`src/rtl/concat_if_pkg.sv`:
```
// Shared types for the two-requester concat / if-else result slot.
package concat_if_pkg;

  localparam int CNT_W = 8;

  typedef struct packed {
    logic [3:0] a;
    logic [3:0] b;
    logic [7:0] c;
    logic       cond;
  } op_t;

  typedef struct packed {
    logic [15:0] concat;
    logic [7:0]  if_else;
  } res_t;

  typedef enum logic {EMPTY = 1'b0, FULL = 1'b1} state_t;

  // Result of one operation: {a,b,c} and cond ? c : {a,b}
  function automatic res_t compute(op_t op);
    res_t r;
    r.concat  = {op.a, op.b, op.c};
    r.if_else = op.cond ? op.c : {op.a, op.b};
    return r;
  endfunction

endpackage

```
`src/rtl/concat_if_arb_if.sv`:
```
// Request/result bus of concat_if_arb; slave is the block's view.
interface concat_if_arb_if;
  import concat_if_pkg::*;

  logic             req0_valid, req0_ready;
  logic [3:0]       req0_a, req0_b;
  logic [7:0]       req0_c;
  logic             req0_cond;
  logic             req1_valid, req1_ready;
  logic [3:0]       req1_a, req1_b;
  logic [7:0]       req1_c;
  logic             req1_cond;
  logic             out_valid, out_ready;
  logic [15:0]      out_concat;
  logic [7:0]       out_if_else;
  logic             out_src;
  logic [CNT_W-1:0] cnt0, cnt1;

  modport slave (
    input  req0_valid, req0_a, req0_b, req0_c, req0_cond,
    input  req1_valid, req1_a, req1_b, req1_c, req1_cond,
    input  out_ready,
    output req0_ready, req1_ready,
    output out_valid, out_concat, out_if_else, out_src, cnt0, cnt1
  );

  modport master (
    output req0_valid, req0_a, req0_b, req0_c, req0_cond,
    output req1_valid, req1_a, req1_b, req1_c, req1_cond,
    output out_ready,
    input  req0_ready, req1_ready,
    input  out_valid, out_concat, out_if_else, out_src, cnt0, cnt1
  );

endinterface

```
`src/rtl/concat_if_arb_rr_arb2.sv`:
```
// Two-way round-robin arbiter; pointer names the favoured requester.
module rr_arb2 (
  input  logic       clk,
  input  logic       rst,
  input  logic [1:0] req,
  input  logic       en,
  output logic [1:0] gnt
);

  logic ptr;

  // Grant: lone requester wins, contention resolved by pointer
  always_comb begin
    gnt = 2'b00;
    if (en) begin
      case (req)
        2'b01:   gnt = 2'b01;
        2'b10:   gnt = 2'b10;
        2'b11:   gnt = ptr ? 2'b10 : 2'b01;
        default: gnt = 2'b00;
      endcase
    end
  end

  // Pointer moves to the loser after each grant, holds otherwise
  always_ff @(posedge clk) begin
    if (rst)         ptr <= 1'b0;
    else if (gnt[0]) ptr <= 1'b1;
    else if (gnt[1]) ptr <= 1'b0;
  end

endmodule

```
`src/rtl/concat_if_arb.sv`:
```
// Single-slot result register fed by a round-robin pick of two requesters.
module concat_if_arb
  import concat_if_pkg::*;
(
  input  logic            clk,
  input  logic            rst,
  concat_if_arb_if.slave  bus
);

  state_t                 state, state_nxt;
  logic                   slot_free, en, grant;
  logic [1:0]             req, gnt;
  op_t                    op0, op1, op_sel;
  res_t                   res, res_q;
  logic                   src_q;
  logic [1:0][CNT_W-1:0]  cnt;

  // Slot accepts new work when empty or being drained this cycle;
  // reset masks grants so no handshake happens while rst is high.
  assign slot_free = (state == EMPTY) || bus.out_ready;
  assign en        = slot_free && !rst;
  assign req       = {bus.req1_valid, bus.req0_valid};

  rr_arb2 u_arb (
    .clk (clk),
    .rst (rst),
    .req (req),
    .en  (en),
    .gnt (gnt)
  );

  assign grant          = |gnt;
  assign bus.req0_ready = gnt[0];
  assign bus.req1_ready = gnt[1];

  assign op0 = '{a: bus.req0_a, b: bus.req0_b, c: bus.req0_c, cond: bus.req0_cond};
  assign op1 = '{a: bus.req1_a, b: bus.req1_b, c: bus.req1_c, cond: bus.req1_cond};

  // Operand mux toward the granted requester
  always_comb begin
    op_sel = op0;
    if (gnt[1]) op_sel = op1;
  end

  assign res = compute(op_sel);

  // Slot state register
  always_ff @(posedge clk) begin
    if (rst) state <= EMPTY;
    else     state <= state_nxt;
  end

  // Slot next state: fill on grant, drain on consume without refill
  always_comb begin
    state_nxt = state;
    case (state)
      EMPTY:   if (grant) state_nxt = FULL;
      FULL:    if (bus.out_ready && !grant) state_nxt = EMPTY;
      default: state_nxt = EMPTY;
    endcase
  end

  // Result data loads only on grant; holds after drain
  always_ff @(posedge clk) begin
    if (rst) begin
      res_q <= '0;
      src_q <= 1'b0;
    end else if (grant) begin
      res_q <= res;
      src_q <= gnt[1];
    end
  end

  // Saturating per-requester accept counters
  always_ff @(posedge clk) begin
    if (rst) begin
      cnt <= '0;
    end else begin
      for (int i = 0; i < 2; i++)
        if (gnt[i] && (cnt[i] != {CNT_W{1'b1}})) cnt[i] <= cnt[i] + 1'b1;
    end
  end

  assign bus.out_valid   = (state == FULL);
  assign bus.out_concat  = res_q.concat;
  assign bus.out_if_else = res_q.if_else;
  assign bus.out_src     = src_q;
  assign bus.cnt0        = cnt[0];
  assign bus.cnt1        = cnt[1];

endmodule

```
`src/flat_wrapper.sv`:
```
// flat-port wrapper written by rule: the top's interface ports become plain ports
module concat_if_arb_flat import concat_if_pkg::*;
  (clk, rst, bus_req0_valid, bus_req0_a, bus_req0_b, bus_req0_c, bus_req0_cond, bus_req1_valid, bus_req1_a, bus_req1_b, bus_req1_c, bus_req1_cond, bus_out_ready, bus_req0_ready, bus_req1_ready, bus_out_valid, bus_out_concat, bus_out_if_else, bus_out_src, bus_cnt0, bus_cnt1);
  concat_if_arb_if bus_i ();
  input  logic clk;
  input  logic rst;
  input wire logic [$bits(bus_i.req0_valid)-1:0] bus_req0_valid;
  input wire logic [$bits(bus_i.req0_a)-1:0] bus_req0_a;
  input wire logic [$bits(bus_i.req0_b)-1:0] bus_req0_b;
  input wire logic [$bits(bus_i.req0_c)-1:0] bus_req0_c;
  input wire logic [$bits(bus_i.req0_cond)-1:0] bus_req0_cond;
  input wire logic [$bits(bus_i.req1_valid)-1:0] bus_req1_valid;
  input wire logic [$bits(bus_i.req1_a)-1:0] bus_req1_a;
  input wire logic [$bits(bus_i.req1_b)-1:0] bus_req1_b;
  input wire logic [$bits(bus_i.req1_c)-1:0] bus_req1_c;
  input wire logic [$bits(bus_i.req1_cond)-1:0] bus_req1_cond;
  input wire logic [$bits(bus_i.out_ready)-1:0] bus_out_ready;
  output wire logic [$bits(bus_i.req0_ready)-1:0] bus_req0_ready;
  output wire logic [$bits(bus_i.req1_ready)-1:0] bus_req1_ready;
  output wire logic [$bits(bus_i.out_valid)-1:0] bus_out_valid;
  output wire logic [$bits(bus_i.out_concat)-1:0] bus_out_concat;
  output wire logic [$bits(bus_i.out_if_else)-1:0] bus_out_if_else;
  output wire logic [$bits(bus_i.out_src)-1:0] bus_out_src;
  output wire logic [$bits(bus_i.cnt0)-1:0] bus_cnt0;
  output wire logic [$bits(bus_i.cnt1)-1:0] bus_cnt1;
  assign bus_i.req0_valid = bus_req0_valid;
  assign bus_i.req0_a = bus_req0_a;
  assign bus_i.req0_b = bus_req0_b;
  assign bus_i.req0_c = bus_req0_c;
  assign bus_i.req0_cond = bus_req0_cond;
  assign bus_i.req1_valid = bus_req1_valid;
  assign bus_i.req1_a = bus_req1_a;
  assign bus_i.req1_b = bus_req1_b;
  assign bus_i.req1_c = bus_req1_c;
  assign bus_i.req1_cond = bus_req1_cond;
  assign bus_i.out_ready = bus_out_ready;
  assign bus_req0_ready = bus_i.req0_ready;
  assign bus_req1_ready = bus_i.req1_ready;
  assign bus_out_valid = bus_i.out_valid;
  assign bus_out_concat = bus_i.out_concat;
  assign bus_out_if_else = bus_i.out_if_else;
  assign bus_out_src = bus_i.out_src;
  assign bus_cnt0 = bus_i.cnt0;
  assign bus_cnt1 = bus_i.cnt1;
  concat_if_arb u_core (.clk(clk), .rst(rst), .bus(bus_i));
endmodule
```
`config.mk`:
```
export PLATFORM = asap7
export DESIGN_NAME = concat_if_arb_flat
export DESIGN_NICKNAME = d
export VERILOG_FILES = /design/src/rtl/concat_if_pkg.sv /design/src/rtl/concat_if_arb_if.sv /design/src/rtl/concat_if_arb_rr_arb2.sv /design/src/rtl/concat_if_arb.sv /design/src/flat_wrapper.sv
export SDC_FILE = /design/constraint.sdc
export NUM_CORES = 1
export LEC_CHECK = 0
export ABC_AREA = 1
export BUFFER_PORTS_ARGS = -buffer_cell BUFx2_ASAP7_75t_R
export CAP_MARGIN = 10
export CORE_MARGIN = 1
export CORE_UTILIZATION = 58
export CORNER = BC
export CTS_CLUSTER_SIZE = 16
export DETAILED_ROUTE_END_ITERATION = 7
export PLACE_DENSITY = 0.88
export SLEW_MARGIN = 20
export SYNTH_ARGS = -nofsm -noshare
export SYNTH_HDL_FRONTEND = slang
export SYNTH_SLANG_ARGS = --single-unit
```
`constraint.sdc`:
```
# times in ps, capacitances in fF
create_clock -name clk -period 290 [get_ports clk]
set_input_delay 29 -clock clk [delete_from_list [all_inputs] [get_ports clk]]
set_output_delay 29 -clock clk [all_outputs]
set_load 0.5 [all_outputs]
```
Word-level counts from Yosys, hierarchy flattened
Index checks and enable logic that the tools add are counted.
{ "word_totals": {"word_cells": 34, "inputBits": 39, "ff_bits": 43, "out_inout_bits": 44} }
{ "classes": {"n_mux": 10, "addsub": 2, "bitwise": 1, "eq_ne": 5, "n_reduce_logical": 9} }
{ "op_table": {"columns": ["op", "count"], "rows": [
  ["17-bit two-way mux", 1],
  ["8-bit by 1-bit adder with 8-bit output (second input constant)", 2],
  ["8-bit != test (second input constant)", 2],
  ["8-bit two-way mux", 1],
  ["2-bit case mux with 3 select lines", 1],
  ["2-bit == test (second input constant)", 2],
  ["1-bit logical AND", 4],
  ["1-bit two-way mux", 4],
  ["2-bit two-way mux", 2],
  ["2-bit by 1-bit == test with 1-bit output (second input constant)", 1],
  ["1-bit logical NOT", 2],
  ["1-bit case mux with 2 select lines", 1],
  ["2-bit nonzero test", 1],
  ["2-bit OR reduction", 1],
  ["1-bit logical OR", 1],
  ["1-bit inverter", 1]
]} }

Logic depth before layout (Yosys ltp)
Gate-level depths: netlist of run 1.
{ "logic_depth": {"ltp_word": 9, "mapped_depth": 10} }

Hierarchy
A second synthesis of run 1 with hierarchy kept.
{ "unflattened": {"hier_cells": 310, "area_unflattened_um2": 36.523} }
{ "modules_own_cells": {"columns": ["mod", "instances", "seq_area_each_um2", "cells_each", "area_each_um2"], "rows": [
  ["concat_if_arb", 1, 12.247, 300, 35.211],
  ["rr_arb2", 1, 0.292, 10, 1.312]
]} }

Worst setup path after synthesis of run 1
No wires, ideal clock.
{ "synth_path": {"kind": "in2reg", "start": "in rst", "end": "reg u_core.res_q, in the netlist u_core.bus.out_concat[6]", "slack_ps": 100.6, "t_required_ps": 274.8, "setup_ps": 15.2, "cell_stages": 10, "path_buffers": 2, "t_arrival_ps": 174.2, "path_cell_list": "BUFx6f -> INVx4 -> OAI21x1 -> INVx3 -> NAND2x2 -> NAND2x2 -> INVx4 -> BUFx4f -> AO21x1 -> NOR2x1"} }
{ "synth_between": {"elab_chain_len": 4, "word_cells_on_any_way": 5} }
{ "synth_rtl": {"columns": ["element", "line_no", "source"], "rows": [
  ["from (decl)", "flat_wrapper.sv:6", "input logic rst;"],
  ["1-bit logical NOT", "concat_if_arb.sv:21", "assign en = slot_free && !rst;"],
  ["1-bit logical AND", "concat_if_arb.sv:21", null],
  ["2-bit two-way mux", "concat_if_arb_rr_arb2.sv:15", "if (en) begin"],
  ["17-bit two-way mux or 2-bit OR reduction (tied branches)", "concat_if_arb.sv:42, concat_if_arb.sv:32", null],
  ["to (signal assigned)", "concat_if_arb.sv:69", "res_q <= res;"],
  ["to (decl)", "concat_if_arb.sv:14", "res_t res, res_q;"]
]} }
Several ways; a longest one is shown, not always the timed one.
A chain may end at the register's enable or synchronous reset.

Worst setup path in the final report of run 1
{ "layout_path": {"start": "reg u_core.state (netlist: u_core.bus.out_valid)", "end": "reg u_core.res_q, in the netlist u_core.bus.out_concat[4]"} }
{ "layout_between": {"elab_chain_len": 5, "word_cells_on_any_way": 6} }
{ "layout_rtl": {"columns": ["element", "line_no", "source"], "rows": [
  ["from (decl)", "concat_if_arb.sv:10", "state_t state, state_nxt;"],
  ["from (signal assigned)", "concat_if_arb.sv:50", "else state <= state_nxt;"],
  ["1-bit inverter (*)", "concat_if_arb.sv:20", "assign slot_free = (state == EMPTY) || bus.out_ready;"],
  ["1-bit logical OR (*)", "concat_if_arb.sv:20", null],
  ["1-bit logical AND (*)", "concat_if_arb.sv:21", null],
  ["2-bit two-way mux (*)", "concat_if_arb_rr_arb2.sv:15", null],
  ["17-bit two-way mux or 2-bit OR reduction (tied branches)", "concat_if_arb.sv:42, concat_if_arb.sv:32", null]
]} }
Every way passes the cells marked *; elsewhere a longest branch is shown, timed or not.

==> qor.yml, run 1 <==
status: "completed"
post_cts_resized: 0
ant_nets: 0
dr_total_vias: 2771
drive_gt1_share_pct: 26.8
hold_path.class: "input port to flop"
ys_ff_latch: 43
drv_slew: 0
startpoint: "u_core.bus.out_valid"
ys_seq_area_share_pct: 33.0
gp_congestion: 0.573
ctsRootBufferMaster: "BUFx2"
crit_path_end_kind: "flop"
rsz0062_at_grt: "false"
intPower_uw: 357
synth.net_count: 358
synth_area_sq_um: 38.0
final-hold-violation-count: 0
crit_arrival_ps: 285
power_frac_seq_pct: 48.4
start_util_pct: 60.3
synth_cell_types: 22
dieHeight_um: 10.1
grt_pass1_wl_um: 1220
syn_avg_cell_area_sq_um: 0.119
cts_max_level: 2
vias_per_cell: 6.06
multi_input_area_sq_um: 21.4
p_comb_share_pct: 27.5
antenna_cells: 0
cts_setup_buffers: 0
ir_drop_mv: 2.93
max_slew_margin_pct: 70.0
critical_path_class: "flop to flop"
grt_overflow: 0
critPathCapture: "u_core.bus.out_concat[4]"
drv_cap: 0
cts_tree: "done"
dpl.hpwl_um: 591
min_period_over_period_pct: 87.3
tightest_slew_ps: 95.9
m3_usage_pct: 19.2
synthCells: 319
fmax_ghz: 3.95
grt_usage_pct: 9.35
reg2reg_from: "u_core.bus.out_valid"
wl_per_cell_um: 1.63
die_w_um: 10.1
fin_crit_ps: 253
pin_count: 83
clock_power_share_pct: 24.2
ff2ff_path_depth: 7
setup_tns_ps: 0
numCtsBuffers: 5
clock_path_buffers: 2
crit_required_ps: 322
core_sq_um: 63.0
rrSetupSlack_ps: 37
cts_num_sinks: 43
busiest_layer: "M3"
grt_max_degree: 41
power_density_nw_per_um2: 11600
leakage_uw: 0.0244
row_count: 29
synth_warnings: 1
fillers: 370
reg2reg_to: "u_core.bus.out_concat[4]"
insertion_delay_ps: 40
critPathMaxFanout: 40
p_sw_uw: 167
p_sw_share_pct: 31.9
holdBufCountCts: 0
setup_viol: 0
firstDrtPassIters: 4
m2_usage_pct: 18.3
areaGrowthSynthToFinish_pct: 19.2
die_area_sq_um: 102
routed_wl_um: 743
clk_pin_slew_ps: 28
fin_worst_skew_ps: 3.92
start_kind: "flop"
grt_pass1_vias: 2942
seqCellArea_sq_um: 12.5
drc_errors: 0
grtUsagem4_pct: 4.38
total_power_uw: 524
place.port_buffers: 82
drtIter0Drc: 33
final_nets: 437
postLayoutCellArea_sq_um: 45.3
dpl_cell_area_sq_um: 44.6
-- cells by family after synthesis --
family                 after synthesis  synth area share (%)
buffers and inverters               71                  10.7
DFF                                 43                  33.0
AOI/OAI and AO/OA                   84                  24.7
and+or+nand+nor                    121                  31.5
-- sequential cells by signal (all words and copies together), names as in the netlist --
signal                  cells
u_core.bus.out_valid        1
u_core.bus.cnt0             8
u_core.bus.out_if_else      8
u_core.u_arb.ptr            1
u_core.bus.out_src          1
u_core.bus.out_concat      16
u_core.bus.cnt1             8
-- synthesized netlist by cell type (all sizes together) --
cell | n | area share (%)
NOR2 | 61 | 14
INV | 57 | 6.9
DFFHQN | 43 | 33
AOI21 | 41 | 13
NAND2 | 41 | 9.9
AO21 | 20 | 4.6
BUF | 14 | 3.8
OAI21 | 14 | 4.3
NOR3 | 11 | 4.6
NAND3 | 5 | 2.1
AOI211 | 4 | 1.8
OA21 | 3 | 0.81
AND2 | 2 | 0.46
AO32 | 2 | 0.61
AND3 | 1 | 0.23
-- worst max-delay path: stages (launching register included) --
cell and delay [ps]:
DFFHQNx1 49, OAI21x1 20, INVx3 22, NAND2x2 38
NAND2x2 30, INVx4 41, NOR2x1 21, NOR2x1 10
-- power groups by stage --
stage	combinational (uW)	sequential, uW	clock, uW
after floorplan	110	261	0
after global placement	142	262	0
after detailed placement	144	262	0
after CTS	145	254	129
after global routing	152	254	133
final	144	254	127
-- per-layer routing --
layer / up-vias / routed length (um) / part of all wire (%)
M1: 1152 / - / -
M2: 1415 / 247 / 33
M5: 0 / 51 / 6.9
M3: 154 / 363 / 49
M4: 50 / 81 / 11
M6: 0 / 0 / 0
M7: - / 0 / 0
-- how the worst min path moves through the flow --
stage	from	end	depth (start not counted)
floorplan	bus_out_ready	u_core.bus.out_valid	2
global placement	u_core.bus.cnt0[7]	u_core.bus.cnt0[7]	1
detailed placement	u_core.bus.cnt0[7]	u_core.bus.cnt0[7]	1
CTS	bus_out_ready	u_core.bus.out_valid	3
global route	bus_out_ready	u_core.bus.out_valid	3
finish	bus_out_ready	u_core.bus.out_valid	3
-- area by class of cell --
class                   instances  area share (%)
clock buffers                   8            1.64
inverters                      57            5.79
multi-input cells             205            47.2
flip-flops and latches         43            27.7
well taps                      58            3.73
repair buffers                 86            14.0
-- layout by cell type, fill, tap and decap left out, drive strengths merged --
| cell type | Yosys | layout |
|---|---|---|
| AND3 | 1 | 1 |
| NAND2 | 41 | 41 |
| INV | 57 | 57 |
| OA21 | 3 | 3 |
| AO21 | 20 | 20 |
| AND2 | 2 | 2 |
| NOR2 | 61 | 61 |
| BUF | 14 | 94 |
| AOI21 | 41 | 41 |
| AO32 | 2 | 2 |
| NAND3 | 5 | 5 |
| NOR3 | 11 | 11 |
| DFFHQN | 43 | 43 |
| AOI211 | 4 | 4 |
| OAI21 | 14 | 14 |
-- through the flow --
stage | setup slack [ps] | hold slack, ps | instances | utilization, %
5_1_grt | 25.5 | 8.45 | 457 | 71.9
3_3_place_gp | 19.7 | 40.1 | 449 | 70.7
2_1_floorplan | 101 | 38.7 | 319 | -
4_1_cts | 42.1 | 9.48 | 457 | 71.9
6_report | 36.7 | 10.4 | 457 | 71.9
3_5_place_dp | 12.5 | 41.1 | 449 | 70.7
No activity file was read; power rests on OpenSTA's default activity.
==> run 2, diff against run 1 <==
Settings changed: CORE_UTILIZATION 58 to 59, CTS_BUF_LIST set to BUFx4_ASAP7_75t_R BUFx8_ASAP7_75t_R, PLACE_DENSITY 0.88 to 0.89, SLEW_MARGIN 20 to not set.
==> run 2 against run 1 <==
  * Flip-flop and latch count unchanged
  * Clock skew decreased by 0.76 ps
  * Critical path depth decreased by 3
  * Largest cell class unchanged
  * First-iteration DRC count shrank 9.1%
  * Largest power group unchanged
  * Sequential power is essentially flat
  * Worst hold slack lost 2.3 ps
  * Clock power increased by 7%
  * Cell count did not move
  * Critical endpoint is now bus_req1_ready
  * Register-to-register slack gained 7 ps
  * Die area is 1.4% lower
  * Utilization rose by 0.60 points
  * Sequential share of layout area barely moved
==> qor.yml, run 2 (synthesis results as in run 1) <==
drt-m2-wl_um: 243
max_slew_margin_pct: 71.6
critical_path_class: "flop to primary output"
fin_crit_ps: 251
fillers: 348
crit_arrival_ps: 222
crit_required_ps: 261
vias_per_cell: 5.99
insertion_delay_ps: 43
setup_tns_ps: 0
routed_wl_um: 713
gp_congestion: 0.546
row_count: 29
hold-path-endpoint: "u_core.bus.out_valid"
highest_layer: "M5"
largest_reg_flops: 16
fmax_ghz: 3.99
power_density_nw_per_um2: 11700
dieHeight_um: 10.0
drive_gt1_share_pct: 26.8
grt_pass1_wl_um: 1170
antenna_cells: 0
clock_path_buffers: 2
wl_m3_um: 344
p_sw_uw: 171
fin_worst_skew_ps: 3.16
status: "completed"
grt_usage_pct: 9.12
cts_tree: "done"
final-hold-violation-count: 0
pre_cts_ws_ps: 15.2
cts_max_level: 2
whs_path_depth: 3
fin_ws_ps: 39.1
hold_path.class: "input port to flop"
start_util_pct: 60.7
dpl.hpwl_um: 564
wl_m4_um: 84
final_nets: 437
rsz0062_at_grt: "false"
drc_errors: 0
reg2reg_to: "u_core.bus.out_concat[9]"
drv_slew: 0
rrSetupSlack_ps: 43
clk_pin_slew_ps: 19
grt_overflow: 0
tightest_slew_ps: 90.9
core_sq_um: 62.6
firstDrtPassIters: 3
holdBufCountCts: 0
cts_setup_buffers: 0
crit_path_end_kind: "primary output"
p_sw_share_pct: 32.1
ant_nets: 0
grt_max_degree: 41
setup_viol: 0
final_core_util_pct: 72.5
pin_count: 83
cts_num_sinks: 43
critPathMaxFanout: 11
place.port_buffers: 82
ff2ff_path_depth: 7
post_cts_resized: 0
final_common_cell: "BUFx2"
dr_total_vias: 2737
reg2reg_from: "u_core.bus.out_valid"
power_frac_seq_pct: 47.6
grt_pass1_vias: 2754
die_w_um: 10.0
final_cell_mix: "82 x BUFx2, 60 x NOR2x1, 53 x INVx1"
clock_power_share_pct: 25.5
numCtsBuffers: 5
ir_drop_mv: 4.54
hp-start: "bus_out_ready"
areaGrowthSynthToFinish_pct: 19.4
intPower_uw: 362
start_kind: "flop"
leakage_uw: 0.0245
ctsRootBufferMaster: "BUFx4"
p_comb_share_pct: 26.9
die_area_sq_um: 101
min_period_over_period_pct: 86.5
drtIter0Drc: 30
wl_per_cell_um: 1.56
drv_cap: 0
-- run 2: layout make-up --
type	count	area (sq um)	share of cell area [%]
multi-input combinational	205	21.4	47.1
sequential	43	12.5	27.6
timing repair buffer	86	6.33	13.9
inverter	57	2.62	5.78
tap	58	1.69	3.73
clock buffer	6	0.685	1.51
clock inverter	2	0.131	0.289
-- run 2: stage by stage --
stage	cells	total power, uW	instance area [sq um]	hold slack, ps
6_report	457	533	45.4	8.15
5_1_grt	457	548	45.4	6.89
4_1_cts	457	536	45.4	7.63
3_5_place_dp	449	406	44.6	41.0
3_3_place_gp	449	404	44.6	40.2
2_1_floorplan	319	371	38.0	38.7
-- run 2: metal layers --
metal  vias up  global-route usage, %
M1        1152                      -
M5           0                   3.53
M2        1384                   18.5
M7           -                      0
M3         150                   18.1
M6           0                      0
M4          51                   4.45
-- run 2: power groups by stage --
| stage | Combinational [uW] | Clock [uW] | Sequential, uW |
|---|---|---|---|
| final | 143 | 136 | 254 |
| after global routing | 151 | 143 | 254 |
| after CTS | 144 | 137 | 254 |
| after detailed placement | 144 | 0 | 262 |
| after global placement | 142 | 0 | 262 |
| after floorplan | 110 | 0 | 261 |
-- run 2: worst max-delay path by stage --
stage	startpoint	end	slack, ps	depth (start not counted)
after detailed placement	rst	u_core.bus.out_concat[5]	15	9
after CTS	u_core.bus.out_valid	bus_req1_ready	42	4
after global placement	rst	u_core.bus.out_concat[1]	21	9
after floorplan	rst	u_core.bus.out_concat[6]	101	10
final	u_core.bus.out_valid	bus_req1_ready	39	4
after global routing	u_core.bus.out_valid	u_core.bus.out_concat[4]	33	7
-- run 2: critical path: stages, from the launching register on --
cell and delay (ps):
DFFHQNx1 48, OAI21x1 20, BUFx3 28, NOR2x1 47
BUFx2 28
==> run 3, diff against run 2 <==
Settings changed: CORE_ASPECT_RATIO set to 0.7.
==> run 3 against run 2 <==
  * Setup slack better by 2.8 ps
  * Cell count decreased by 2.4%
  * Non-clock buffer count stayed put
  * Utilization up 0.069 points
  * Critical path depth up 1
  * Flip-flop and latch count is the same
  * Critical path type unchanged
  * Critical endpoint unchanged
  * Largest power group unchanged
==> qor.yml, run 3 (synthesis results as in run 1) <==
drc_errors: 0
drive_gt1_share_pct: 26.6
gp_congestion: 0.530
drtIter0Drc: 81
ant_nets: 0
final_common_cell: "BUFx2"
p_sw_uw: 169
grt_max_degree: 41
hp-start: "bus_out_ready"
ff2ff_path_depth: 7
post_cts_resized: 0
holdBufCountCts: 0
fin_ws_ps: 41.9
cts_max_level: 2
reg2reg_from: "u_core.bus.out_valid"
dieHeight_um: 8.72
pin_count: 83
max_slew_margin_pct: 70.8
intPower_uw: 353
status: "completed"
dr_total_vias: 2823
fin_crit_ps: 248
start_kind: "flop"
wl_per_cell_um: 1.65
grt_pass1_wl_um: 1210
tightest_slew_ps: 93.3
critPathMaxFanout: 11
critical_path_class: "flop to primary output"
fin_worst_skew_ps: 2.26
rsz0062_at_grt: "false"
routed_wl_um: 737
start_util_pct: 61.4
startpoint: "u_core.u_arb.ptr"
crit_path_end_kind: "primary output"
clock_path_buffers: 2
final-hold-violation-count: 0
grt_pass1_vias: 2654
min_period_over_period_pct: 85.6
p_sw_share_pct: 32.4
drv_slew: 0
grt_overflow: 0
dpl.hpwl_um: 589
vias_per_cell: 6.33
crit_required_ps: 261
insertion_delay_ps: 42
leakage_uw: 0.0244
cts_tree: "done"
hold_slack_ps: 8.64
final_core_util_pct: 72.6
p_comb_share_pct: 27.5
ctsRootBufferMaster: "BUFx4"
grt_usage_pct: 9.24
power_frac_seq_pct: 48.6
power_density_nw_per_um2: 11600
whs_path_depth: 3
pre_cts_ws_ps: 16.7
clk_pin_slew_ps: 19
core_sq_um: 61.9
hold_path.class: "input port to flop"
firstDrtPassIters: 2
row_count: 24
cts_setup_buffers: 0
die_area_sq_um: 101
numCtsBuffers: 5
cts_num_sinks: 43
final_nets: 437
setup_viol: 0
final_cell_mix: "82 x BUFx2, 60 x NOR2x1, 53 x INVx1"
clock_power_share_pct: 23.9
drv_cap: 0
antenna_cells: 0
place.port_buffers: 82
fmax_ghz: 4.03
setup_tns_ps: 0
areaGrowthSynthToFinish_pct: 18.3
die_w_um: 11.6
ir_drop_mv: 3.36
crit_arrival_ps: 219
largest_reg_flops: 16
==> run 3: cell types whose count changed in the layout (fill, tap and decap cells not counted), sizes merged <==
cell / before / now
INV: 59 / 58
==> run 3: worst max-delay path: stages (launching register included) <==
cell	delay (ps)
DFFHQNx1	43
INVx1	15
OAI21x1	12
BUFx3	27
NOR2x1	46
BUFx2	29
==> run 3: final cells by class <==
| type | count | area (sq um) |
|---|---|---|
| Clock buffer | 6 | 0.612 |
| Clock inverter | 1 | 0.0729 |
| Timing Repair Buffer | 86 | 6.33 |
| Inverter | 57 | 2.62 |
| Sequential cell | 43 | 12.5 |
| Fill cell | 334 | 17.0 |
| Multi-Input combinational cell | 205 | 21.4 |
| Tap cell | 48 | 1.40 |
==> run 3: power by group through the flow <==
| stage | clock network, uW | logic (uW) | registers, uW |
|---|---|---|---|
| after floorplan | 0 | 110 | 261 |
| after global placement | 0 | 142 | 262 |
| after detailed placement | 0 | 144 | 262 |
| after CTS | 126 | 145 | 254 |
| after global routing | 132 | 151 | 255 |
| final | 125 | 144 | 254 |
==> run 3: final timing paths <==
kind              slack, ps                        end
hold reg to reg          42         u_core.bus.cnt0[7]
setup reg to reg         46  u_core.bus.out_concat[14]
setup / recovery         42             bus_req1_ready
hold / removal            9       u_core.bus.out_valid
==> run 3: stage by stage <==
step,area (sq um),instances,total power (uW)
2_1_floorplan,38.0,319,371
3_3_place_gp,44.3,439,405
3_5_place_dp,44.3,439,407
4_1_cts,45.0,446,524
5_1_grt,45.0,446,538
6_report,45.0,446,522
==> run 3: metal layers <==
metal  track usage (%)  wire (um)  vias up
M1                   -          -     1151
M2                21.1        280     1447
M3                17.3        337      175
M4                4.13         85       50
M5                2.61         33        0
M6                   0          0        0
M7                   0          0        -
